## config.mk

```make
export PLATFORM = ihp-sg13g2
export DESIGN_NAME = arrow_judge_flat
export DESIGN_NICKNAME = d
export VERILOG_FILES = /design/src/rtl/ddr_definitions.sv /design/src/rtl/arrow_judge_if.sv /design/src/rtl/sync_rise_detect.sv /design/src/rtl/arrow_judge.sv /design/src/flat_wrapper.sv
export SDC_FILE = /design/constraint.sdc
export NUM_CORES = 1
export LEC_CHECK = 0
export ABC_AREA = 1
export BUFFER_PORTS_ARGS = -buffer_cell sg13g2_buf_2
export CORE_MARGIN = 20
export CORE_UTILIZATION = 52
export DETAILED_ROUTE_END_ITERATION = 10
export PLACE_DENSITY = 0.79
export SKIP_CTS_REPAIR_TIMING = 1
export SLEW_MARGIN = 20
export SYNTH_ARGS = -nofsm -noshare
export SYNTH_HDL_FRONTEND = slang
export SYNTH_HIERARCHICAL = 1
export SYNTH_SLANG_ARGS = --single-unit
```

## constraint.sdc

```tcl
create_clock -name clk -period 1.8 [get_ports clk]
set_clock_uncertainty 0.2 [all_clocks]
set_input_delay 0.27 -clock clk [delete_from_list [all_inputs] [get_ports clk]]
set_output_delay 0.27 -clock clk [all_outputs]
set_load 0.02 [all_outputs]
```

## src/rtl/ddr_definitions.sv

```systemverilog
// Shared game definitions for the dance-arrow pipeline: game states, arrow codes
// and the arrow-to-button mask decode used by the judge and the display driver.
package ddr_definitions;

  localparam int ARROW_CODE_W = 5;

  localparam logic [1:0] STATE_GAME  = 2'd1;
  localparam logic [1:0] STATE_PAUSE = 2'd2;

  localparam logic [ARROW_CODE_W-1:0] ARROW_UP         = 5'd10;
  localparam logic [ARROW_CODE_W-1:0] ARROW_DOWN       = 5'd11;
  localparam logic [ARROW_CODE_W-1:0] ARROW_LEFT       = 5'd12;
  localparam logic [ARROW_CODE_W-1:0] ARROW_RIGHT      = 5'd13;
  localparam logic [ARROW_CODE_W-1:0] ARROW_UP_LEFT    = 5'd14;
  localparam logic [ARROW_CODE_W-1:0] ARROW_UP_RIGHT   = 5'd15;
  localparam logic [ARROW_CODE_W-1:0] ARROW_DOWN_LEFT  = 5'd16;
  localparam logic [ARROW_CODE_W-1:0] ARROW_DOWN_RIGHT = 5'd17;
  localparam logic [ARROW_CODE_W-1:0] ARROW_UP_DOWN    = 5'd18;
  localparam logic [ARROW_CODE_W-1:0] ARROW_LEFT_RIGHT = 5'd19;
  localparam logic [ARROW_CODE_W-1:0] ARROW_NONE       = 5'd20;
  localparam logic [ARROW_CODE_W-1:0] ARROW_END        = 5'd31;

  typedef enum logic [1:0] {
    S_IDLE = 2'd0,
    S_RUN  = 2'd1,
    S_DONE = 2'd2
  } judge_state_e;

  // Button order is {up, down, left, right}; NONE and digit codes need no press.
  function automatic logic [3:0] arrow_mask(input logic [ARROW_CODE_W-1:0] code);
    case (code)
      ARROW_UP:         return 4'b1000;
      ARROW_DOWN:       return 4'b0100;
      ARROW_LEFT:       return 4'b0010;
      ARROW_RIGHT:      return 4'b0001;
      ARROW_UP_LEFT:    return 4'b1010;
      ARROW_UP_RIGHT:   return 4'b1001;
      ARROW_DOWN_LEFT:  return 4'b0110;
      ARROW_DOWN_RIGHT: return 4'b0101;
      ARROW_UP_DOWN:    return 4'b1100;
      ARROW_LEFT_RIGHT: return 4'b0011;
      default:          return 4'b0000;
    endcase
  endfunction

endpackage

```

## src/rtl/arrow_judge_if.sv

```systemverilog
// Chart ROM bus: the judge drives the address, the synchronous ROM returns the
// arrow code one clock later.
interface arrow_judge_if #(
  parameter int ADDR_W  = 8,
  parameter int ARROW_W = 5
);
  logic [ADDR_W-1:0]  chart_addr;
  logic [ARROW_W-1:0] chart_data;

  modport master (output chart_addr, input chart_data);
  modport slave  (input chart_addr, output chart_data);
endinterface

```

## src/rtl/sync_rise_detect.sv

```systemverilog
// Three-flop synchroniser for an asynchronous level, with a one-clock pulse on
// each rising edge of the synchronised signal.
module sync_rise_detect (
  input  logic clk,
  input  logic rst_n,
  input  logic din_i,
  output logic rise_o
);
  logic [2:0] sync_q;

  always_ff @(posedge clk or negedge rst_n) begin
    if (!rst_n) sync_q <= '0;
    else        sync_q <= {sync_q[1:0], din_i};
  end

  assign rise_o = sync_q[1] & ~sync_q[2];
endmodule

```

## src/rtl/arrow_judge.sv

```systemverilog
// Arrow judge: fills a 4-slot window from the chart ROM, scrolls it on every
// metronome beat and scores presses against slot3. Build option: COMBO_BONUS_EN.
module arrow_judge
  import ddr_definitions::*;
#(
  parameter int ARROW_W = 5,
  parameter int CNT_W   = 14,
  parameter int CNT_MAX = 9999,
  parameter int ADDR_W  = 8,
  parameter int STATE_W = 2
) (
  input  logic                 clk,
  input  logic                 rst_n,
  input  logic                 metronome_clk,
  input  logic [STATE_W-1:0]   state,
  input  logic [3:0]           btn,
  input  logic                 restart,
  arrow_judge_if.master        chart,
  output logic [4*ARROW_W-1:0] cur_arrows,
  output logic [CNT_W-1:0]     score,
  output logic [CNT_W-1:0]     combo_count,
  output logic                 combo_enable,
  output logic                 hit,
  output logic                 miss,
  output logic                 song_done
);

  localparam logic [ARROW_W-1:0] NONE_C    = ARROW_W'(ARROW_NONE);
  localparam logic [ARROW_W-1:0] END_C     = ARROW_W'(ARROW_END);
  localparam logic [ADDR_W-1:0]  ADDR_MAX  = {ADDR_W{1'b1}};
  localparam logic [2:0]         FILL_LAST = 3'd5;

  function automatic logic [CNT_W-1:0] sat_add(input logic [CNT_W-1:0] a,
                                               input logic [1:0]       inc);
    logic [CNT_W:0] sum;
    sum = {1'b0, a} + {{(CNT_W-1){1'b0}}, inc};
    if (sum > (CNT_W+1)'(CNT_MAX)) return CNT_W'(CNT_MAX);
    return sum[CNT_W-1:0];
  endfunction

  logic       met_rise;
  logic [3:0] btn_rise;

  sync_rise_detect u_met_sync (
    .clk    (clk),
    .rst_n  (rst_n),
    .din_i  (metronome_clk),
    .rise_o (met_rise)
  );

  for (genvar i = 0; i < 4; i++) begin : g_btn_sync
    sync_rise_detect u_btn_sync (
      .clk    (clk),
      .rst_n  (rst_n),
      .din_i  (btn[i]),
      .rise_o (btn_rise[i])
    );
  end

  judge_state_e                fsm_q, fsm_d;
  logic [2:0]                  fill_q, fill_d;
  logic [ADDR_W-1:0]           addr_q, addr_d;
  logic [3:0][ARROW_W-1:0]     slots_q, slots_d;
  logic [ARROW_W-1:0]          next_q, next_d;
  logic                        end_seen_q, end_seen_d;
  logic [1:0]                  fetch_q, fetch_d;
  logic [3:0]                  press_q, press_d;
  logic [CNT_W-1:0]            score_q, score_d;
  logic [CNT_W-1:0]            combo_q, combo_d;
  logic                        combo_en_q, combo_en_d;
  logic                        hit_q, hit_d;
  logic                        miss_q, miss_d;

  logic                        game_on;
  logic                        word_end;
  logic [ARROW_W-1:0]          word;
  logic [3:0]                  req_mask;
  logic [1:0]                  score_inc;

  assign game_on = (state == STATE_W'(STATE_GAME));

  always_comb begin
    fsm_d      = fsm_q;
    fill_d     = fill_q;
    addr_d     = addr_q;
    slots_d    = slots_q;
    next_d     = next_q;
    end_seen_d = end_seen_q;
    fetch_d    = {fetch_q[0], 1'b0};
    press_d    = '0;
    score_d    = score_q;
    combo_d    = combo_q;
    hit_d      = 1'b0;
    miss_d     = 1'b0;

    word_end = (chart.chart_data == END_C) || end_seen_q;
    word     = word_end ? NONE_C : chart.chart_data;
    req_mask = arrow_mask(ARROW_CODE_W'(slots_q[3]));
`ifdef COMBO_BONUS_EN
    score_inc = (combo_q >= CNT_W'(10)) ? 2'd2 : 2'd1;
`else
    score_inc = 2'd1;
`endif

    case (fsm_q)
      S_IDLE: begin
        score_d = '0;
        combo_d = '0;
        // Words for addresses 0..3 arrive on fill steps 1..4; step 5 brings the prefetch.
        if (fill_q != 3'd0) begin
          end_seen_d = word_end;
          if (fill_q == FILL_LAST) begin
            next_d = word;
            fsm_d  = S_RUN;
          end else begin
            slots_d = {slots_q[2:0], word};
          end
        end
        if (fill_q != FILL_LAST) fill_d = fill_q + 3'd1;
        if (fill_q < 3'd4 && !end_seen_d) addr_d = addr_q + ADDR_W'(1);
      end

      S_RUN: begin
        if (fetch_q[1]) begin
          if (word_end || addr_q == ADDR_MAX) begin
            next_d     = NONE_C;
            end_seen_d = 1'b1;
          end else begin
            next_d = chart.chart_data;
          end
        end
        if (game_on) begin
          if (met_rise) begin
            if (slots_q[3] != NONE_C) begin
              if (press_q == req_mask) hit_d  = 1'b1;
              else                     miss_d = 1'b1;
            end else if (press_q != 4'b0000) begin
              miss_d = 1'b1;
            end
            if (hit_d) begin
              score_d = sat_add(score_q, score_inc);
              combo_d = sat_add(combo_q, 2'd1);
            end
            if (miss_d) combo_d = '0;
            slots_d = {slots_q[2:0], next_q};
            if (!end_seen_q) begin
              addr_d     = addr_q + ADDR_W'(1);
              fetch_d[0] = 1'b1;
            end
            // An edge landing on the beat itself belongs to the following beat.
            press_d = btn_rise;
          end else begin
            press_d = press_q | btn_rise;
          end
          if (end_seen_q && slots_q == {4{NONE_C}} && next_q == NONE_C) fsm_d = S_DONE;
        end
      end

      S_DONE: ;

      default: fsm_d = S_IDLE;
    endcase

    if (restart) begin
      fsm_d      = S_IDLE;
      fill_d     = '0;
      addr_d     = '0;
      slots_d    = {4{NONE_C}};
      next_d     = NONE_C;
      end_seen_d = 1'b0;
      fetch_d    = '0;
      press_d    = '0;
      score_d    = '0;
      combo_d    = '0;
      hit_d      = 1'b0;
      miss_d     = 1'b0;
    end

    combo_en_d = (combo_d >= CNT_W'(2));
  end

  always_ff @(posedge clk or negedge rst_n) begin
    if (!rst_n) begin
      fsm_q      <= S_IDLE;
      fill_q     <= '0;
      addr_q     <= '0;
      slots_q    <= {4{NONE_C}};
      next_q     <= NONE_C;
      end_seen_q <= 1'b0;
      fetch_q    <= '0;
      press_q    <= '0;
      score_q    <= '0;
      combo_q    <= '0;
      combo_en_q <= 1'b0;
      hit_q      <= 1'b0;
      miss_q     <= 1'b0;
    end else begin
      fsm_q      <= fsm_d;
      fill_q     <= fill_d;
      addr_q     <= addr_d;
      slots_q    <= slots_d;
      next_q     <= next_d;
      end_seen_q <= end_seen_d;
      fetch_q    <= fetch_d;
      press_q    <= press_d;
      score_q    <= score_d;
      combo_q    <= combo_d;
      combo_en_q <= combo_en_d;
      hit_q      <= hit_d;
      miss_q     <= miss_d;
    end
  end

  assign chart.chart_addr = addr_q;
  assign cur_arrows       = slots_q;
  assign score            = score_q;
  assign combo_count      = combo_q;
  assign combo_enable     = combo_en_q;
  assign hit              = hit_q;
  assign miss             = miss_q;
  assign song_done        = (fsm_q == S_DONE);

endmodule

```

## src/flat_wrapper.sv

```systemverilog
// flat-port wrapper written by rule: the top's interface ports become plain ports
module arrow_judge_flat import ddr_definitions::*;
#(
  parameter int ARROW_W = 5,
  parameter int CNT_W   = 14,
  parameter int CNT_MAX = 9999,
  parameter int ADDR_W  = 8,
  parameter int STATE_W = 2
)
  (clk, rst_n, metronome_clk, state, btn, restart, cur_arrows, score, combo_count, combo_enable, hit, miss, song_done, chart_chart_addr, chart_chart_data);
  arrow_judge_if #(.ADDR_W(ADDR_W), .ARROW_W(ARROW_W)) chart_i ();
  input  logic clk;
  input  logic rst_n;
  input  logic metronome_clk;
  input  logic [STATE_W-1:0] state;
  input  logic [3:0] btn;
  input  logic restart;
  output logic [4*ARROW_W-1:0] cur_arrows;
  output logic [CNT_W-1:0] score;
  output logic [CNT_W-1:0] combo_count;
  output logic combo_enable;
  output logic hit;
  output logic miss;
  output logic song_done;
  output wire logic [$bits(chart_i.chart_addr)-1:0] chart_chart_addr;
  input wire logic [$bits(chart_i.chart_data)-1:0] chart_chart_data;
  assign chart_chart_addr = chart_i.chart_addr;
  assign chart_i.chart_data = chart_chart_data;
  arrow_judge #(.ARROW_W(ARROW_W), .CNT_W(CNT_W), .CNT_MAX(CNT_MAX), .ADDR_W(ADDR_W), .STATE_W(STATE_W)) u_core (.clk(clk), .rst_n(rst_n), .metronome_clk(metronome_clk), .state(state), .btn(btn), .restart(restart), .chart(chart_i), .cur_arrows(cur_arrows), .score(score), .combo_count(combo_count), .combo_enable(combo_enable), .hit(hit), .miss(miss), .song_done(song_done));
endmodule
```

# ---- Word-level counts from Yosys, hierarchy flattened
# Memory sizes are Yosys's and may differ from the RTL's.
# Index checks and enable logic that the tools add are counted.
dict set report op_classes {
  mux 87
  n_reduce_logical 19
  addsub 4
  eq_ne 23
  n_lt_le_gt_ge 4
  n_bitwise 11
}
# operator n
set ops {}
lappend ops {{14-bit two-way mux} 13}
lappend ops {{20-bit two-way mux} 5}
lappend ops {{14-bit case mux with 2 select lines} 2}
lappend ops {{8-bit two-way mux} 5}
lappend ops {{20-bit case mux with 2 select lines} 1}
lappend ops {{1-bit two-way mux} 38}
lappend ops {{14-bit by 1-bit adder with 15-bit output, second input constant} 2}
lappend ops {{15-bit by 14-bit greater-than comparator with 1-bit output, second input constant} 2}
lappend ops {{5-bit two-way mux} 6}
lappend ops {{3-bit by 2-bit inequality test with 1-bit output, second input constant} 9}
lappend ops {{20-bit equality test, second input constant} 1}
lappend ops {{4-bit two-way mux} 4}
lappend ops {{8-bit case mux with 2 select lines} 1}
lappend ops {{5-bit AND reduction} 3}
lappend ops {{14-bit by 2-bit >= comparator with 1-bit output, second input constant} 1}
lappend ops {{2-bit two-way mux} 6}
lappend ops {{5-bit equality test, second input constant} 2}
lappend ops {{5-bit case mux with 2 select lines} 1}
lappend ops {{3-bit two-way mux} 3}
lappend ops {{3-bit inequality test, second input constant} 3}
lappend ops {{8-bit by 1-bit adder with 8-bit output, second input constant} 1}
lappend ops {{8-bit equality test, second input constant} 1}
lappend ops {{4-bit AND reduction} 2}
lappend ops {{2-bit case mux with 3 select lines} 1}
lappend ops {{other kinds (21)} 35}
dict set report totals {
  wordCells 170
  n_memories 1
  rom_bits 128
  inputBits 15
  register_bits 91
  out_inout_bits 60
}
# memory words width read_ports rd_ports_with_merged_regs write_ports line_no
set mem_list {}
lappend mem_list {{(name not given)} 32 4 1 0 0 ddr_definitions.sv:31} ;# case (code)

# ---- Depth between registers and ports, before layout
# Gate-level depths: netlist (run 1).
# An unclocked memory read counts as a cell.
dict set report logic_depth {
  depth_word 19
  mapped_depth 20
}

# ---- Hierarchy
# Netlist (run 1), hierarchy kept.
# mod cells_per_inst area_per_inst_um2 n_inst
set modules_own_cells {}
lappend modules_own_cells {arrow_judge 549 7682.0 1}
lappend modules_own_cells {sync_rise_detect 5 165.1 5}

# ---- Worst setup path after synthesis (run 1)
# OpenSTA, ideal clock, no wires.
dict set report synth_timing {
  kind {reg2reg}
  from {reg u_core.combo_q[0], in the netlist u_core/combo_count[0]}
  to {reg u_core.combo_en_q, in the netlist u_core/combo_enable}
  t_arrival_ns 1.589
  n_path_buf 0
  path_stages_with_launch 18
  path_slack_ns -0.109
  path_cell_list {dfrbpq_1 -> nand2_2 -> nor3_2 -> nand3_1 -> nor2b_2 -> nand3_1 -> nand2_2 -> nor2b_1 -> nand2_2 -> nand2_2 -> nand2_2 -> nand2_2 -> nor2_2 -> nand2_1 -> a21oi_2 -> nand3_1 -> nor2_2 -> nand2_2}
}
dict set report synth_between {
  elab_chain_len 15
}
# element line_no
set synth_lines {}
lappend synth_lines {{from (decl)} arrow_judge.sv:69} ;# logic [CNT_W-1:0] combo_q, combo_d;
lappend synth_lines {{from (signal assigned)} arrow_judge.sv:207} ;# combo_q <= combo_d;
lappend synth_lines {{14-bit by 1-bit adder with 15-bit output} arrow_judge.sv:36} ;# sum = {1'b0, a} + {{(CNT_W-1){1'b0}}, inc};
lappend synth_lines {{15-bit by 14-bit greater-than comparator with 1-bit output} arrow_judge.sv:37} ;# if (sum > (CNT_W+1)'(CNT_MAX)) return CNT_W'(CNT_MAX);
lappend synth_lines {{1-bit two-way mux} arrow_judge.sv:37}
lappend synth_lines {{1-bit two-way mux} arrow_judge.sv:140} ;# if (hit_d) begin
lappend synth_lines {{1-bit two-way mux} arrow_judge.sv:133} ;# if (met_rise) begin
lappend synth_lines {{1-bit two-way mux} arrow_judge.sv:132} ;# if (game_on) begin
lappend synth_lines {{1-bit two-way mux} arrow_judge.sv:105} ;# case (fsm_q)
lappend synth_lines {{14-bit two-way mux} arrow_judge.sv:38} ;# return sum[CNT_W-1:0];
lappend synth_lines {{14-bit two-way mux} arrow_judge.sv:140}
lappend synth_lines {{14-bit two-way mux} arrow_judge.sv:144} ;# if (miss_d) combo_d = '0;
lappend synth_lines {{14-bit two-way mux} arrow_judge.sv:133}
lappend synth_lines {{14-bit two-way mux} arrow_judge.sv:132}
lappend synth_lines {{14-bit case mux with 2 select lines *} arrow_judge.sv:105}
lappend synth_lines {{14-bit two-way mux *} arrow_judge.sv:164} ;# if (restart) begin
lappend synth_lines {{14-bit by 2-bit >= comparator with 1-bit output *} arrow_judge.sv:179} ;# combo_en_d = (combo_d >= CNT_W'(2));
lappend synth_lines {{via u_core.combo_en_d} arrow_judge.sv:70} ;# logic combo_en_q, combo_en_d;
lappend synth_lines {{to (signal assigned)} arrow_judge.sv:208} ;# combo_en_q <= combo_en_d;
lappend synth_lines {{to (decl)} arrow_judge.sv:70}
# Mark *: on every way through the listed nets, which the timed path passes. The rest lies on a longest branch. The select of a mux whose other input is x is not followed.
# A chain may end at the register's enable or synchronous reset.

# ---- Worst setup path after layout (run 1)
dict set report layout_timing {
  from {reg u_core.combo_q[0], in the netlist u_core/combo_count[0]}
  to {reg u_core.combo_en_q, in the netlist u_core/combo_enable}
}
dict set report layout_between {
  elab_chain_len 15
}
# element line_no
set layout_lines {}
lappend layout_lines {{14-bit by 1-bit adder with 15-bit output *} arrow_judge.sv:36}
lappend layout_lines {{15-bit by 14-bit greater-than comparator with 1-bit output} arrow_judge.sv:37}
lappend layout_lines {{1-bit two-way mux} arrow_judge.sv:37}
lappend layout_lines {{1-bit two-way mux} arrow_judge.sv:140}
lappend layout_lines {{1-bit two-way mux} arrow_judge.sv:133}
lappend layout_lines {{1-bit two-way mux} arrow_judge.sv:132}
lappend layout_lines {{1-bit two-way mux} arrow_judge.sv:105}
lappend layout_lines {{14-bit two-way mux *} arrow_judge.sv:38}
lappend layout_lines {{14-bit two-way mux *} arrow_judge.sv:140}
lappend layout_lines {{14-bit two-way mux *} arrow_judge.sv:144}
lappend layout_lines {{14-bit two-way mux *} arrow_judge.sv:133}
lappend layout_lines {{14-bit two-way mux *} arrow_judge.sv:132}
lappend layout_lines {{14-bit case mux with 2 select lines *} arrow_judge.sv:105}
lappend layout_lines {{14-bit two-way mux *} arrow_judge.sv:164}
lappend layout_lines {{via u_core.combo_d[8]} arrow_judge.sv:69}
lappend layout_lines {{14-bit by 2-bit >= comparator with 1-bit output *} arrow_judge.sv:179}
lappend layout_lines {{via u_core.combo_en_d} arrow_judge.sv:70}
# Marked as above.

==> impl_results.md, run 1 <==
- Comb pwr share: 20.1%
- Number of CTS-inserted buffers: 17
- Worst-skew pair later-pin latency: 340 ps
- WL/cell: 21.34 microns
- IO buf count: 74
- Sequential share of the synthesized area: 52.40%
- Synth warn: 9
- Antenna fix cells: 0
- Kind of cell adding the most delay to the critical path: simple AND/OR/NAND/NOR gates
- Slowest cell delay on critical path: 200 ps
- Switch share: 24.79%
- Final ANT Viol Nets: 0
- Core Footprint: 15930 sq um
- Hold/Removal Path Class: flop to flop
- Area added between synthesis and finish: 26.70%
- Core Util, Final: 67.68%
- Int Power: 4.215 mW
- Die Height: 167.9 microns
- Clock transition at path regs: 40 ps
- Final setup viols: 15
- Via Count: 4517
- Die W: 167.9 microns
- Peak Freq: 0.5083 GHz
- Worst Path Required: 1820 ps
- CP max stage cell: dfrbpq_2
- Tcrit/Tclk final: 109.3%
- Minimum clock period: 1967 ps
- Fin. Hold Viols: 3
- Leak: 387.6 nW
- Routability cong.: 0.4973
- Synthesized instance count: 574
- Gr ovfl total: 0
- Vias in the first global route: 4281
- Max-cap violations: 0
- # rows: 33
- R2R Setup Slk: -170 ps
- Fill cells: 780
- Metal4 wire length: 662 microns
- Critical path capture point type: flop
- Largest fanout on the critical path: 6
- Crit path arrival time: 1990 ps
- Max-fanout violation count: 1
- Post-route design area: 10780 sq um
- Top sig layer: Metal5
- Max-slew headroom: 91.22%
- Worst vdd ir: 17.25 mV
- Final setup margin: -167.2 ps
- Total iterations of the first detailed-routing run: 4
- Initial antenna violation count: 0
- Metal2 wire length: 9373 microns
- Total GRT Usage: 8.039%
- Tap Count: 0
- Seq cells post-synth: 91
- Sequential cell area: 4474 sq um
- Critical Path Start Type: flop
- CTS Root Cell: buf_4
- Failing checks: hold timing, fanout limit, setup timing
- CTS tree: built
- Unrepaired setup endpoints after global routing: yes
- Pin count of the biggest net entering global routing: 17
- Drt total wl: 16960 microns
- Outcome: finished with violations
- Final slew viol count: 0
- # DRC: 0
- Syn_area_per_cell: 14.82 sq um
- Crit-path most repeated cell: nand2_2
- CTS sink count: 91
- Setup CP Type: flop to flop
- # H-tree levels: 4
- Power share of the sequential group: 57.1%
- Post-synth cell types: 29
- I/O pins: 75
- Final nets: 797
- Share of cells above drive strength 1: 24.65%
- Global-route wire length before repair: 26700 microns
- NetSw: 1.390 mW
- Most frequent cells in the layout: buf_1 (109), inv_1 (100), buf_2 (89)
- Metal3 WL: 6918 microns
- Commonest non-fill, non-tap cell in the layout: buf_1
- Via density per instance: 5.682
- PwrDens: 520.0 nW/um^2
- Hold_ws: -5.074 ps
- Sum of net half-perimeters after detailed placement: 12990 microns
- Clk buf depth: 2
- Worst path cell trace: nand3_1 -> nor3_2 -> nand4_1 -> nor2_1 -> nand3_1 -> nand2_1 -> nand2_2 -> nand2_2 -> nand2_2 -> nor2_2 -> nand2_1 -> nand2_1 -> nand2_2 -> nor2_2 -> nand2_2 -> nor2_2 -> nand2_2
- Die area: 28190 sq um
- Bufs and invs on worst path: 0
- Placed cell area: 9812 sq um
- Initial core utilization: 53.42%
- Syn_nets: 589
- Measured slew at the worst slew-check pin: 220.1 ps
- Power share of the clock group: 22.8%
- Cell Area, Synth: 8508 sq um
- DR iter-0 viols: 274
- Area of the multi-input gates: 3447 sq um
state kept, by name (all words and copies together), names as in the netlist, 2 cells and up:
name / flops
u_core/g_btn_sync.u_btn_sync/sync_q: 12
u_core/fetch_q: 2
u_core/cur_arrows: 20
u_core/fsm_q: 2
u_core/chart.chart_addr: 8
u_core/combo_count: 14
u_core/next_q: 5
u_core/press_q: 4
u_core/u_met_sync/sync_q: 3
u_core/fill_q: 3
u_core/score: 14
metrics by stage:
stage | power [mW] | std cells | setup WS (ps) | TNS [ps]
floorplan | 3.856 | 574 | -57.95 | -57.95
CTS | 5.592 | 767 | -150.0 | -318.5
detailed placement | 4.314 | 735 | -129.5 | -155.0
global placement | 4.278 | 735 | -62.98 | -62.98
global route | 5.840 | 795 | -275.4 | -3325
finish | 5.606 | 795 | -167.2 | -633.5
path summary, 6_finish.rpt:
check                                              end  cells after the start                        start
setup / recovery                   u_core/combo_enable                     17        u_core/combo_count[0]
hold / removal             u_core/u_met_sync/sync_q[1]                      0  u_core/u_met_sync/sync_q[0]
setup reg to reg                   u_core/combo_enable                     17        u_core/combo_count[0]
hold reg to reg            u_core/u_met_sync/sync_q[1]                      0  u_core/u_met_sync/sync_q[0]
max in group asynchronous         u_core/cur_arrows[8]                      4                        rst_n
min in group asynchronous        u_core/combo_count[3]                      2                        rst_n
Yosys cell counts (all sizes together):
cell | number | area share [%]
or3 | 1 | 0.15
nor2 | 60 | 5.7
o21ai | 64 | 6.8
xor2 | 2 | 0.34
nand2 | 104 | 9.5
nand4 | 15 | 1.9
nor4 | 6 | 0.77
a22oi | 5 | 0.64
nor2b | 8 | 0.90
nand3 | 33 | 3.5
nand2b | 5 | 0.53
a21oi | 33 | 3.8
xnor2 | 18 | 3.1
inv | 107 | 7.2
dfrbpq | 91 | 52
a21o | 2 | 0.30
nor3 | 7 | 0.92
nand3b | 1 | 0.15
buf | 12 | 1.4
power by group through the flow:
stage	clock network [mW]	registers, mW	logic, mW
floorplan	0	3.26	0.597
global placement	0	3.22	1.06
detailed placement	0	3.23	1.09
CTS	1.30	3.20	1.09
global route	1.36	3.23	1.25
finish	1.28	3.20	1.13
final cells by class:
type                            count  share of cell area, %
Sequential cell                    91                  41.51
Clock inverter                      5                 0.2525
Multi-Input combinational cell    364                  31.98
Inverter                          107                  5.773
Clock buffer                       27                  4.309
Timing Repair Buffer              201                  16.18
kinds of logic after synthesis:
logic type      share of synthesized area [%]
compound gates                          11.54
buf+inv                                 8.616
flops                                   52.40
simple gates                            24.04
xor+xnor                                3.412
per-layer routing:
| metal | GRT usage, % | vias to the layer above |
|---|---|---|
| Metal3 | 11.71 | 145 |
| Metal5 | 0 | - |
| Metal4 | 0.1293 | 2 |
| Metal2 | 21.53 | 2024 |
| Metal1 | - | 2346 |
Note: power is estimated with default switching activity, not from simulation.
==> inputs of run 2 (changes only) <==
==> constraint.sdc (replaced) <==
create_clock -name clk -period 1.8 [get_ports clk]
set_clock_uncertainty 0.2 [all_clocks]
set_input_delay 0.18 -clock clk [delete_from_list [all_inputs] [get_ports clk]]
set_output_delay 0.18 -clock clk [all_outputs]
set_load 0.02 [all_outputs]
==> run 2 against run 1 <==
The flow still finishes with violations (hold timing, fanout limit, setup timing); count of clock-buffer cells in the layout is 1 lower; via count grew 5.2%; routed wire length grew 7.6%; register-to-register slack worse by 80 ps; global-route usage increased by 0.25 points; combinational power about the same; final cell count up 2.3%; core utilization up 1.1 points; first-iteration DRC count rose by 18%; critical path depth unchanged; worst setup slack worse by 77 ps; die area stayed put; critical path type unchanged.
==> impl_results.md, run 2 (synthesized netlist as in run 1, its figures left out) <==
- Total GRT Usage: 8.291%
- Critical path capture point type: flop
- Hold_sp: u_core/u_met_sync/sync_q[0]
- Leak: 385.1 nW
- Commonest non-fill, non-tap cell in the layout: buf_1
- Measured slew at the worst slew-check pin: 236.9 ps
- Die W: 167.9 microns
- Worst vdd ir: 12.84 mV
- Comb pwr share: 20.4%
- IO buf count: 74
- Final setup margin: -244.4 ps
- Share of cells above drive strength 1: 25.09%
- Metal2 wire length: 9743 microns
- Worst Path Required: 1820 ps
- Worst-skew pair later-pin latency: 340 ps
- # DRC: 0
- Clk buf depth: 2
- Switch share: 25.18%
- Max reg flops: 20
- CTS tree: built
- Core Util, Final: 68.79%
- Final nets: 816
- Unrepaired setup endpoints after global routing: yes
- Outcome: finished with violations
- Fin. Hold Viols: 1
- Non-Filler Instances: 813
- Initial core utilization: 53.42%
- Tap Count: 0
- # rows: 33
- Die Height: 167.9 microns
- Sum of net half-perimeters after detailed placement: 13400 microns
- Reg2Reg Launch Point: u_core/combo_count[1]
- Routability cong.: 0.4967
- Failing checks: hold timing, fanout limit, setup timing
- NetSw: 1.415 mW
- Number of CTS-inserted buffers: 17
- Gr ovfl total: 0
- Core Footprint: 15930 sq um
- Critical Path Start Type: flop
- Tcrit/Tclk final: 113.6%
- Total iterations of the first detailed-routing run: 5
- Placed insts: 734
- Setup CP Type: flop to flop
- Most frequent cells in the layout: buf_1 (120), inv_1 (98), buf_2 (92)
- I/O pins: 75
- Clock transition at path regs: 40 ps
- R2R Setup Slk: -240 ps
- Pin count of the biggest net entering global routing: 17
- WL/cell: 22.46 microns
- CTS Root Cell: buf_4
- Worst r2r dst: u_core/combo_enable
- Final slew viol count: 0
- Power share of the clock group: 22.6%
- Peak Freq: 0.4891 GHz
- Drt total wl: 18260 microns
- Final ANT Viol Nets: 0
- # H-tree levels: 4
- Metal3 WL: 7089 microns
- Vias in the first global route: 4343
- Hold/Removal Path Class: flop to flop
- Antenna fix cells: 0
- WHS Path Cells: 0
- Area added between synthesis and finish: 28.77%
- Via Count: 4751
- Final setup viols: 9
- Max-cap violations: 0
- Global-route wire length before repair: 27240 microns
- Max-slew headroom: 90.55%
- Largest fanout on the critical path: 5
- Metal4 wire length: 1387 microns
- CTS sink count: 91
- Initial antenna violation count: 0
- Hold_ws: -5.400 ps
- Int Power: 4.206 mW
- Minimum clock period: 2044 ps
- DR iter-0 viols: 322
- Crit path arrival time: 2070 ps
- Power share of the sequential group: 57.0%
- Pwr Total: 5.621 mW
- Setup TNS: -1194 ps
- Max-fanout violation count: 1
- Via density per instance: 5.844
- PwrDens: 513.1 nW/um^2
- CP endpoint: u_core/combo_enable
- Die area: 28190 sq um
- Reg2reg path depth: 17
- Worst Setup SP: u_core/combo_count[1]
==> run 2: layout make-up <==
cell class              instances  area (sq um)
clock buffers                  26         457.2
clock inverters                 5         27.22
fillers                       754          4971
inverters                     107         622.3
multi-input cells             364          3447
flip-flops and latches         91          4478
repair buffers                220          1923
==> run 2: through the flow <==
stage          worst slack, ps  instance area [sq um]
5_1_grt                 -340.9                  10960
2_1_floorplan           -57.95                   8524
6_report                -244.4                  10960
4_1_cts                 -186.5                  10290
3_5_place_dp            -161.7                   9805
3_3_place_gp            -52.10                   9805
==> run 2: worst max-delay path, cell delays in order (launching register included) <==
cell	delay, ps
dfrbpq_2	200
nand3_1	150
nor3_2	120
nand4_1	170
nor2_1	80
nand3_1	130
nand2_2	80
nand2_2	60
nand2_2	50
nand2_2	70
nor2_2	150
nand2_2	80
nand2_2	40
o21ai_1	80
nor2_2	80
nand2_2	60
nor2_2	70
nand2_2	50
==> run 2: power groups by stage <==
stage	logic, mW	clock network [mW]	registers, mW
finish	1.15	1.27	3.20
floorplan	0.597	0	3.26
global route	1.25	1.36	3.23
CTS	1.09	1.29	3.20
global placement	1.04	0	3.22
detailed placement	1.08	0	3.23
==> run 2: worst min-delay path by stage <==
stage	endpoint	slack, ps
2_1_floorplan	u_core/g_btn_sync[0].u_btn_sync/sync_q[1]	-20
3_3_place_gp	u_core/g_btn_sync[2].u_btn_sync/sync_q[1]	-10
3_5_place_dp	u_core/g_btn_sync[2].u_btn_sync/sync_q[1]	-20
4_1_cts	u_core/g_btn_sync[2].u_btn_sync/sync_q[0]	-290
5_1_grt	u_core/u_met_sync/sync_q[1]	-6
6_report	u_core/u_met_sync/sync_q[1]	-5
==> run 2: per-layer routing <==
layer | GRT usage (%) | vias up | share of wire (%)
Metal1 | - | 2374 | -
Metal4 | 0 | 8 | 7.6
Metal2 | 22.73 | 2100 | 53
Metal5 | 0 | - | 0.21
Metal3 | 11.78 | 269 | 39
==> inputs of run 3 (changes only) <==
--- a/config.mk
+++ b/config.mk
@@ -8,9 +8,9 @@
 export ABC_AREA = 1
 export BUFFER_PORTS_ARGS = -buffer_cell sg13g2_buf_2
 export CORE_MARGIN = 20
-export CORE_UTILIZATION = 52
+export CORE_UTILIZATION = 51
 export DETAILED_ROUTE_END_ITERATION = 10
-export PLACE_DENSITY = 0.79
+export PLACE_DENSITY = 0.78
 export SKIP_CTS_REPAIR_TIMING = 1
 export SLEW_MARGIN = 20
 export SYNTH_ARGS = -nofsm -noshare
==> run 3 against run 2 <==
The flow still finishes with violations (hold timing, fanout limit, setup timing); combinational power about the same; first-iteration DRC count down 26%; worst setup slack better by 5.2 ps; cell area down 0.89%; non-clock buffer count down 11; largest power group unchanged; largest cell class unchanged; critical path depth up 3; total power down 0.36%; flip-flop and latch count unchanged; critical endpoint unchanged.
==> impl_results.md, run 3 (synthesized netlist as in run 1, its figures left out) <==
- Reg2reg path depth: 20
- # rows: 33
- Slowest cell delay on critical path: 200 ps
- Kind of cell adding the most delay to the critical path: simple AND/OR/NAND/NOR gates
- Total GRT Usage: 7.811%
- Die area: 28620 sq um
- Hold_ws: -2.564 ps
- Gr ovfl total: 0
- Final nets: 805
- Final ANT Viol Nets: 0
- Worst r2r dst: u_core/combo_enable
- Worst path cell trace: nand2_2 -> nor3_2 -> buf_1 -> buf_1 -> xnor2_1 -> nand2_2 -> nor2_2 -> nand2_2 -> nand2_2 -> nand2_2 -> nand2_2 -> nand2_2 -> nor2_2 -> nand2_2 -> nand2_2 -> o21ai_1 -> nor2_2 -> nand2_2 -> nor2_2 -> nand2_2
- Commonest non-fill, non-tap cell in the layout: buf_1
- Peak Freq: 0.4904 GHz
- Hold/Removal Path Class: flop to flop
- Number of CTS-inserted buffers: 17
- Total iterations of the first detailed-routing run: 4
- Via Count: 4582
- Routability cong.: 0.4918
- Crit-path most repeated cell: nand2_2
- Measured slew at the worst slew-check pin: 234.9 ps
- R2R Setup Slk: -240 ps
- DR iter-0 viols: 238
- Worst vdd ir: 7.062 mV
- Max-slew headroom: 90.63%
- Crit path arrival time: 2050 ps
- Die W: 169.2 microns
- Hold endpoint: u_core/u_met_sync/sync_q[1]
- CTS Root Cell: buf_4
- Minimum clock period: 2039 ps
- Initial core utilization: 53.02%
- Failing checks: hold timing, fanout limit, setup timing
- Final setup viols: 20
- Largest fanout on the critical path: 5
- Most frequent cells in the layout: buf_1 (120), inv_1 (101), buf_2 (84)
- Die Height: 169.2 microns
- Max-cap violations: 0
- Antenna fix cells: 0
- Tap Count: 0
- Setup TNS: -1727 ps
- CTS tree: built
- Outcome: finished with violations
- Max reg flops: 20
- Clk buf depth: 2
- Sum of net half-perimeters after detailed placement: 13000 microns
- Final setup margin: -239.2 ps
- Bufs and invs on worst path: 2
- Setup CP Type: flop to flop
- Drt total wl: 17310 microns
- CTS sink count: 91
- Share of cells above drive strength 1: 24.16%
- Via density per instance: 5.706
- Global-route wire length before repair: 26220 microns
- WL/cell: 21.56 microns
- Fin. Hold Viols: 3
- Tcrit/Tclk final: 113.3%
- PwrDens: 515.9 nW/um^2
- IO buf count: 74
- Leak: 398.4 nW
- Area added between synthesis and finish: 27.62%
- Vias in the first global route: 4276
- Max-fanout violation count: 1
- Hold_sp: u_core/u_met_sync/sync_q[0]
- # DRC: 0
- Worst-skew pair later-pin latency: 330 ps
- # H-tree levels: 4
- Core Footprint: 16050 sq um
- Pin count of the biggest net entering global routing: 17
- Unrepaired setup endpoints after global routing: yes
- Worst Path Required: 1810 ps
- WHS Path Cells: 0
- Critical Path Start Type: flop
- Final slew viol count: 0
- Initial antenna violation count: 0
- Clock transition at path regs: 40 ps
- I/O pins: 75
- Reg2Reg Launch Point: u_core/combo_count[1]
- Critical path capture point type: flop
- CP max stage cell: dfrbpq_2
[run 3: changes by cell type in the layout (fill, tap and decap cells not counted), sizes merged]
| cell | previous run | this run |
|---|---|---|
| buf | 231 | 223 |
| dlygate4sd3 | 15 | 13 |
[run 3: per-stage QoR]
stage | setup slack (ps) | power [mW] | instances | utilization [%] | cell area [sq um]
global route | -391.5 | 5.835 | 803 | 67.66 | 10860
CTS | -189.3 | 5.587 | 763 | 64.10 | 10290
detailed placement | -172.9 | 4.313 | 731 | 61.04 | 9794
floorplan | -57.95 | 3.856 | 574 | - | 8524
finish | -239.2 | 5.601 | 803 | 67.66 | 10860
global placement | -51.40 | 4.278 | 730 | 60.99 | 9787
[run 3: how the worst max path moves through the flow]
stage	from	depth (start not counted)	endpoint
floorplan	u_core/combo_count[0]	17	u_core/combo_enable
global placement	u_core/combo_count[2]	15	u_core/combo_enable
detailed placement	u_core/cur_arrows[18]	16	u_core/combo_enable
CTS	u_core/cur_arrows[18]	16	u_core/combo_enable
global route	u_core/combo_count[1]	20	u_core/combo_enable
finish	u_core/combo_count[1]	20	u_core/combo_enable
[run 3: worst register-to-register path, stage delays in order (launching register included)]
cell	delay, ps
dfrbpq_2	200
nand2_2	60
nor3_2	120
buf_1	90
buf_1	70
xnor2_1	150
nand2_2	90
nor2_2	70
nand2_2	60
nand2_2	50
nand2_2	50
nand2_2	60
nand2_2	70
nor2_2	130
nand2_2	80
nand2_2	40
o21ai_1	80
nor2_2	90
nand2_2	60
nor2_2	80
nand2_2	50
[run 3: power breakdown]
group / total [mW] / internal, mW / switching, mW
registers: 3.19 / 3.07 / 0.121
clock network: 1.27 / 0.741 / 0.526
logic: 1.14 / 0.405 / 0.733
[run 3: cell type report]
class	count	area (sq um)
Clock buffer	27	464.5
Fill cell	758	5189
Sequential cell	91	4474
Clock inverter	5	27.22
Inverter	107	616.9
Timing Repair Buffer	209	1811
Multi-Input combinational cell	364	3464
[run 3: layer usage]
layer | up-vias | share of wire [%] | GRT usage [%] | wire (microns)
Metal2 | 2072 | 54 | 20.44 | 9387
Metal1 | 2358 | - | - | -
Metal4 | 2 | 3.6 | 0 | 626
Metal3 | 150 | 42 | 11.83 | 7295
Metal5 | - | 0.017 | 0 | 3
